**config.mk**
```make
export PLATFORM = ihp-sg13g2
export DESIGN_NAME = branch_resolve_unit
export DESIGN_NICKNAME = d
export VERILOG_FILES = /design/src/rtl/branch_resolve_unit_pkg.sv /design/src/rtl/branch_resolve_unit_condition_eval.sv /design/src/rtl/branch_resolve_unit.sv
export SDC_FILE = /design/constraint.sdc
export NUM_CORES = 1
export LEC_CHECK = 0
export BUFFER_PORTS_ARGS = -buffer_cell sg13g2_buf_2
export CORE_ASPECT_RATIO = 1.2
export CORE_MARGIN = 24
export CORE_UTILIZATION = 54
export DETAILED_ROUTE_END_ITERATION = 8
export PLACE_DENSITY_LB_ADDON = 0.12
export SYNTH_ARGS = -nofsm -noshare
export SYNTH_HDL_FRONTEND = slang
export SYNTH_SLANG_ARGS = --single-unit
```
**constraint.sdc**
```tcl
create_clock -name clk -period 1.7 [get_ports clk]
set_clock_uncertainty 0.05 [all_clocks]
set_input_delay 0.255 -clock clk [delete_from_list [all_inputs] [get_ports clk]]
set_output_delay 0.255 -clock clk [all_outputs]
set_load 0.005 [all_outputs]
```
**src/rtl/branch_resolve_unit_pkg.sv**
```systemverilog
// HighLevelControl: shared control-path types for the execute stage.
//   aluOperation    - ALU operation select
//   branchCondition - branch/jump condition select used by branch resolution
// Also provides the machine word width macro XLEN when not already defined.
`ifndef XLEN
`define XLEN 32
`endif

package HighLevelControl;

  typedef enum logic [3:0] {
    ALU_ADD, ALU_SUB, ALU_AND, ALU_OR, ALU_XOR,
    ALU_SLL, ALU_SRL, ALU_SRA, ALU_SLT, ALU_SLTU
  } aluOperation;

  typedef enum logic [2:0] {
    BEQ  = 3'd0,
    BNE  = 3'd1,
    BLT  = 3'd2,
    BGE  = 3'd3,
    BLTU = 3'd4,
    BGEU = 3'd5,
    JAL  = 3'd6,
    JALR = 3'd7
  } branchCondition;

endpackage

```
**src/rtl/branch_resolve_unit_condition_eval.sv**
```systemverilog
// branch_condition_eval: combinational taken decision from the condition
// select and the flags of SUB rs1-rs2 (Carry is the unsigned borrow).
//   BranchCond         - condition select
//   Zero/oVerflow/Negative/Carry - ALU flags
//   Taken              - branch/jump resolves taken
module branch_condition_eval
  import HighLevelControl::*;
(
  input  branchCondition BranchCond,
  input  logic           Zero,
  input  logic           oVerflow,
  input  logic           Negative,
  input  logic           Carry,
  output logic           Taken
);

  // Signed less-than after a subtract is N xor V.
  logic lt;
  assign lt = Negative ^ oVerflow;

  always_comb begin
    Taken = 1'b0;
    case (BranchCond)
      BEQ:     Taken = Zero;
      BNE:     Taken = ~Zero;
      BLT:     Taken = lt;
      BGE:     Taken = ~lt;
      BLTU:    Taken = Carry;
      BGEU:    Taken = ~Carry;
      JAL:     Taken = 1'b1;
      JALR:    Taken = 1'b1;
      default: Taken = 1'b0;
    endcase
  end

endmodule

```
**src/rtl/branch_resolve_unit.sv**
```systemverilog
// branch_resolve_unit: execute-stage branch/jump resolution with static
// not-taken prediction. A taken branch registers a one-cycle Redirect to
// RedirectPC and squashes younger stages for FLUSH_DEPTH unstalled cycles.
// Saturating counters track resolved branches and issued redirects.
//   clk, reset (sync, active high), Stall (freezes everything)
//   BranchValid, BranchCond, Zero/oVerflow/Negative/Carry, TargetAddr
//   Redirect, RedirectPC, Squash, BranchCount, TakenCount
`ifndef XLEN
`define XLEN 32
`endif

module branch_resolve_unit
  import HighLevelControl::*;
#(
  parameter int FLUSH_DEPTH = 2,
  parameter int CNT_WIDTH   = 32
) (
  input  logic                 clk,
  input  logic                 reset,
  input  logic                 Stall,
  input  logic                 BranchValid,
  input  branchCondition       BranchCond,
  input  logic                 Zero,
  input  logic                 oVerflow,
  input  logic                 Negative,
  input  logic                 Carry,
  input  logic [`XLEN-1:0]     TargetAddr,
  output logic                 Redirect,
  output logic [`XLEN-1:0]     RedirectPC,
  output logic                 Squash,
  output logic [CNT_WIDTH-1:0] BranchCount,
  output logic [CNT_WIDTH-1:0] TakenCount
);

  typedef enum logic {IDLE, SQUASH} state_t;

  localparam logic [2:0] SQ_INIT = 3'(FLUSH_DEPTH - 1);

  function automatic logic [CNT_WIDTH-1:0] sat_inc(input logic [CNT_WIDTH-1:0] v);
    return (&v) ? v : v + 1'b1;
  endfunction

  state_t     state, state_next;
  logic [2:0] squash_cnt;
  logic       taken;
  logic       accept;

  branch_condition_eval u_eval (
    .BranchCond (BranchCond),
    .Zero       (Zero),
    .oVerflow   (oVerflow),
    .Negative   (Negative),
    .Carry      (Carry),
    .Taken      (taken)
  );

  // Branches seen while squashing are wrong-path and never accepted.
  assign accept = BranchValid & ~Stall & (state == IDLE);

  always_comb begin
    state_next = state;
    case (state)
      IDLE:    if (accept && taken) state_next = SQUASH;
      SQUASH:  if (!Stall && squash_cnt == 3'd0) state_next = IDLE;
      default: state_next = IDLE;
    endcase
  end

  always_ff @(posedge clk) begin
    if (reset) state <= IDLE;
    else       state <= state_next;
  end

  always_ff @(posedge clk) begin
    if (reset) begin
      Redirect    <= 1'b0;
      RedirectPC  <= '0;
      Squash      <= 1'b0;
      squash_cnt  <= '0;
      BranchCount <= '0;
      TakenCount  <= '0;
    end else if (!Stall) begin
      Squash <= (state_next == SQUASH);
      if (state == SQUASH) begin
        // Redirect is consumed by the first unstalled edge of the squash.
        Redirect <= 1'b0;
        if (squash_cnt != 3'd0) squash_cnt <= squash_cnt - 3'd1;
      end else if (accept) begin
        BranchCount <= sat_inc(BranchCount);
        if (taken) begin
          TakenCount <= sat_inc(TakenCount);
          Redirect   <= 1'b1;
          RedirectPC <= {TargetAddr[`XLEN-1:1], 1'b0};
          squash_cnt <= SQ_INIT;
        end
      end
    end
  end

endmodule

```
# ---- Yosys cells after proc, flatten, opt, wreduce, memory -nomap -nowiden
# Cells that the tools add are included.
dict set report classes {
  addsub 3
  eq_ne 8
  n_mux 11
  bitwise_logic 10
  reduce_logical 16
}
# cell count
set op_table {}
lappend op_table {{adder 32 x 1 -> 32 bit, second input constant} 2}
lappend op_table {{AND reduction 32 bit} 2}
lappend op_table {{equality test 3 bit, second input constant} 4}
lappend op_table {{two-way mux 3 bit} 4}
lappend op_table {{AND reduction 4 bit} 3}
lappend op_table {{NOT 1 bit} 7}
lappend op_table {{case mux 1 bit (7 select lines)} 1}
lappend op_table {{equality test 3 x 2 -> 1 bit, second input constant} 2}
lappend op_table {{logical NOT 3 bit} 2}
lappend op_table {{two-way mux 1 bit} 5}
lappend op_table {{AND reduction 5 bit} 1}
lappend op_table {{nonzero test 2 bit} 2}
lappend op_table {{equality test 3 x 1 -> 1 bit, second input constant} 1}
lappend op_table {{AND reduction 3 bit} 1}
lappend op_table {{nonzero test 3 bit} 1}
lappend op_table {{subtractor 3 x 1 -> 3 bit, second input constant} 1}
lappend op_table {{AND 1 bit} 2}
lappend op_table {{logical AND 1 bit} 2}
lappend op_table {{!= test 2 x 1 -> 1 bit, second input constant} 1}
lappend op_table {{case mux 1 bit (2 select lines)} 1}
lappend op_table {{OR reduction 2 bit} 1}
lappend op_table {{logical NOT 1 bit} 1}
lappend op_table {{XOR 1 bit} 1}
dict set report totals {
  reg_bits 101
  input_bits 43
  out_inout_bits 98
  word_cells 55
}

# ---- Logic depth before layout (Yosys ltp)
dict set report depth {
  ltp_word 6
  mapped_depth 9
  depth_no_buf 6
}

# ---- Hierarchy
# Synthesis repeated with hierarchy kept, for this count alone.
dict set report hier_totals {
  hier_cells 598
  hier_area_um2 9656.2
}
# module instances cells_each area_per_inst_um2 seq_area_each_um2
set modules_own_cells {}
lappend modules_own_cells {branch_resolve_unit 1 586 9525.5 4947.9}
lappend modules_own_cells {branch_condition_eval 1 12 130.6 0.0}

# ---- Worst setup path after synthesis
# No wires, ideal clock.
dict set report synth_timing {
  path_type {input-to-reg}
  startpoint {in Stall}
  endpoint {reg TakenCount[11]}
  setup_ns 0.122
  arrival_ns 1.230
  t_required_ns 1.528
  slack_ns 0.297
  stages 9
  n_path_buf 4
  cell_sequence {buf_4 or3_1 buf_2 nor4_2 buf_2 buf_4 nand3_1 xor2_1 nor2_1}
}
dict set report synth_between {
  elab_chain_len 4
}
# item line
set synth_rtl {}
lappend synth_rtl {{start, declared} branch_resolve_unit.sv:20} ;# input logic Stall,
lappend synth_rtl {{NOT 1 bit (no source line) (*)} --}
lappend synth_rtl {{AND 1 bit (2 in series)} branch_resolve_unit.sv:58} ;# assign accept = BranchValid & ~Stall & (state == IDLE);
lappend synth_rtl {{AND reduction 5 bit (no source line) (*)} --}
lappend synth_rtl {{end signal, assigned} branch_resolve_unit.sv:91} ;# TakenCount <= sat_inc(TakenCount);
lappend synth_rtl {{end, declared} branch_resolve_unit.sv:32} ;# output logic [CNT_WIDTH-1:0] TakenCount
# Mark *: on every way between the ends. The rest lies on a longest branch, timed or not.
# A chain may end at the register's enable or synchronous reset.

# ---- Worst setup path after layout
dict set report layout_timing {
  startpoint {reg TakenCount[2]}
  endpoint {reg TakenCount[22]}
}
dict set report layout_between {
  elab_chain_len 3
  word_cells_on_any_way 4
  classes_between {add/sub (1); bitwise (1); reduce/logical (2)}
}
# item
set layout_rtl {}
lappend layout_rtl {{parallel branches: the longest is 3 deep, another holds adder 32 x 1 -> 32 bit}}
# Parallel ways; which one is timed is not known.

==> metrics.md <==
| Metric | Value |
|---|---|
| Port bufs | `138` |
| Max_slew headroom | `84.9%` |
| Layout Utilization | `72.8%` |
| Data required, critical path | `1870 ps` |
| Status | `finished, violations left` |
| Antenna cells | `0` |
| Max-Cap Viols | `0` |
| RSZ-0062 raised after global routing | `false` |
| Largest net degree at the start of global routing | `17` |
| Clk network pwr share | `27.2%` |
| Gate count of the mapped netlist | `531` |
| Top cells by count, synth | `dfrbpq_1, nand2_1, nor2_1` |
| Leakage | `333 nW` |
| CP endpoint kind | `flip-flop` |
| Drt pass-1 iters | `4` |
| Die area | `31,700 sq um` |
| Mapped cell area | `9100 sq um` |
| Vias per Instance | `5.35` |
| Clock Tree Buf Depth | `2` |
| WL/cell | `23.3 um` |
| Slowest cell on crit path | `dfrbpq_1` |
| Hold-critical path depth | `3` |
| Initial Utilization | `56.6%` |
| Crit path launch type | `flip-flop` |
| Final Wtd Congestion | `0.586` |
| FF-to-FF End | `TakenCount[22]` |
| Overall Global Routing Usage | `8.21%` |
| Fill count | `760` |
| Routed wire length | `19,200 um` |
| Post-DP HPWL | `15,600 um` |
| Area grow syn2layout | `28.6%` |
| Clock transition at path regs | `40 ps` |
| Synthesized flop and latch total | `101` |
| CP cell instances | `nand4_1, or3_1, nor3_2, buf_1, nand3_1, or3_1, a21oi_1` |
| Final Slew Violations | `0` |
| WHS Endpoint | `RedirectPC[8]` |
| Drt first-iter violations | `327` |
| Avg Cell Area, Syn | `17.1 sq um` |
| Prevailing post-synth register cell | `dfrbpq_1` |
| Yosys top cell area share | `54.4%` |
| Crit path max fanout | `7` |
| Crit path from | `TakenCount[2]` |
| Tcrit/Tclk final | `91.2%` |
| Int Power | `0.00409 W` |
| PD cells | `413 nW/um^2` |
| Core area | `16,100 sq um` |
| Hold crit path type | `in -> reg` |
| Post-CTS Setup Bufs | `0` |
| CTS buffer count | `17` |
| Rows | `36` |
| Die X | `167 um` |
| Synth warn | `1` |
| Register Area | `4950 sq um` |
| Crit Path Class | `reg -> reg` |
| Root Buffer | `buf_4` |
| Vias in the first global route | `4,462` |
| Most common cell in the netlist | `dfrbpq_1` |
| Tap Cells | `0` |
| Sequential area share after synthesis | `54.4%` |
| FMAX | `0.645 GHz` |
| Logic pwr share | `4.8%` |
| R2R Setup Slk | `150 ps` |
| Final cell count without fillers | `821` |
| R2R cell count | `7` |
| Final WS setup | `150 ps` |
| Vias | `4,393` |
| Net count, final | `855` |
| Cell total after placement | `790` |
| Hold path startpoint | `TargetAddr[8]` |
| Worst slew pin tran | `379 ps` |
| Pins over their fanout limit | `1` |
| WP data arrival | `1720 ps` |
| Cell mode on critical path | `or3_1` |
| Drt drc | `0` |
| Layout cell share with drive strength beyond 1 | `20.5%` |
| Multi-input gate area | `3760 sq um` |
| Max stage delay on crit path | `240 ps` |
| H-tree depth | `4` |
| Antenna violations before repair | `0` |
| Clk sink count | `101` |
| Unique masters post-synth | `33` |
| Detail Route Antenna Nets | `0` |
| Die height | `190 um` |
| Maximum VDD drop | `7.73 mV` |
| Most area-hungry cell type in the Yosys netlist | `dfrbpq_1` |
| Failing checks | `fanout limit` |
| Worst-Skew Late Latency | `340 ps` |
| Setup TNS | `0 ps` |
| Hold Fails Final Rpt | `0` |
| Worst path bufs/invs | `1` |
| Origin of the critical flop-to-flop path | `TakenCount[2]` |
| CTS tree | `done` |
| Final Critical Period | `1550 ps` |
| Critical path's top delay family | `simple AND/OR/NAND/NOR gates` |
| Switch share | `15.3%` |
| Place WS | `0.148 ps` |
| Endpoints failing setup | `0` |
| Ranking of synthesized cells by area | `dfrbpq_1, nand2_1, xor2_1` |
| GRT Residual Overflow | `0` |
| Sw Pwr | `0.000740 W` |
| IO Pins | `141` |
| First-pass GRT wire length | `30,000 um` |
| Power share of the sequential group | `68.0%` |
## logic make-up after synthesis
logic type	Yosys count	share of synthesized area, %
compound gates	68	7.28
mux	3	0.598
other cells	2	0.159
flops	101	54.4
simple gates	266	26.4
buf+inv	47	4.21
xor+xnor	44	7.02
## power by group through the flow
stage	registers (W)	logic (W)	clock network [W]
6_report	0.00329	0.000233	0.00132
5_1_grt	0.00329	0.000261	0.00144
4_1_cts	0.00328	0.000226	0.00135
3_5_place_dp	0.00332	0.000225	0
3_3_place_gp	0.00332	0.000218	0
2_1_floorplan	0.00332	0.000120	0
## flip-flops by register name, summed over array words and instances, names as in the netlist
| name | cells |
|---|---|
| squash_cnt | 3 |
| Redirect | 1 |
| Squash | 1 |
| BranchCount | 32 |
| state | 1 |
| TakenCount | 32 |
| RedirectPC | 31 |
## tightest hold or removal path, delay by kind of cell
kind            cells  cell delay [ps]
buf+inv             1               60
compound gates      1               50
simple gates        1               30
## what timing repair did
item                      4_1_cts  5_1_grt
hold buffers                    0        3
resized for setup               0        0
hold endpoints to repair        0        3
## through the flow
stage / hold WS, ps / cell area, sq um / total power [W]
detailed placement: 241 / 11200 / 0.00355
global route: 1.28 / 11700 / 0.00498
floorplan: 213 / 9830 / 0.00344
global placement: 230 / 11200 / 0.00354
CTS: 13.8 / 11700 / 0.00486
finish: 32.6 / 11700 / 0.00483
## area by class of cell
class	count	area share, %
multi-input cells	381	32.1
flip-flops and latches	101	42.3
clock inverters	11	0.512
clock buffers	17	3.35
tie cells	102	6.32
inverters	14	0.651
repair buffers	195	14.8
## worst max path at each step
stage | endpoint | slack [ps] | depth (start not counted)
after floorplan | TakenCount[11] | 300 | 9
final | TakenCount[22] | 150 | 7
after CTS | BranchCount[29] | 150 | 8
after detailed placement | RedirectPC[25] | 0.1 | 10
after global placement | RedirectPC[19] | 40 | 9
after global routing | BranchCount[29] | 20 | 8
## layer usage
layer | part of all wire, % | GRT usage (%) | routed length [um] | up-vias
Metal3 | 41 | 11.9 | 7860 | 75
Metal5 | 0 | 0 | 0 | -
Metal2 | 56 | 22.0 | 10800 | 1958
Metal1 | - | - | - | 2360
Metal4 | 2.8 | 0.155 | 537 | 0
## layout by cell type, fill, tap and decap left out, drive strengths merged
| cell | netlist | final |
|---|---|---|
| buf | 33 | 209 |
| dfrbpq | 101 | 101 |
| tiehi | 1 | 101 |
| nand2 | 78 | 78 |
| nor2 | 60 | 60 |
| a21oi | 50 | 50 |
| xor2 | 37 | 37 |
| nand4 | 28 | 28 |
| nand3 | 27 | 27 |
| inv | 14 | 25 |
| nor3 | 19 | 19 |
| o21ai | 13 | 13 |
| and3 | 10 | 10 |
| and2 | 9 | 9 |
| or3 | 9 | 9 |
| and4 | 8 | 8 |
| xnor2 | 7 | 7 |
| nor2b | 6 | 6 |
| nor4 | 5 | 5 |
| a221oi | 4 | 4 |
| nand2b | 3 | 3 |
| mux2 | 3 | 3 |
| dlygate4sd3 | 0 | 3 |
| or4 | 2 | 2 |
| or2 | 1 | 1 |
| nand3b | 1 | 1 |
| a22oi | 1 | 1 |
| tielo | 1 | 1 |
Note: power is estimated with default switching activity, not from simulation.
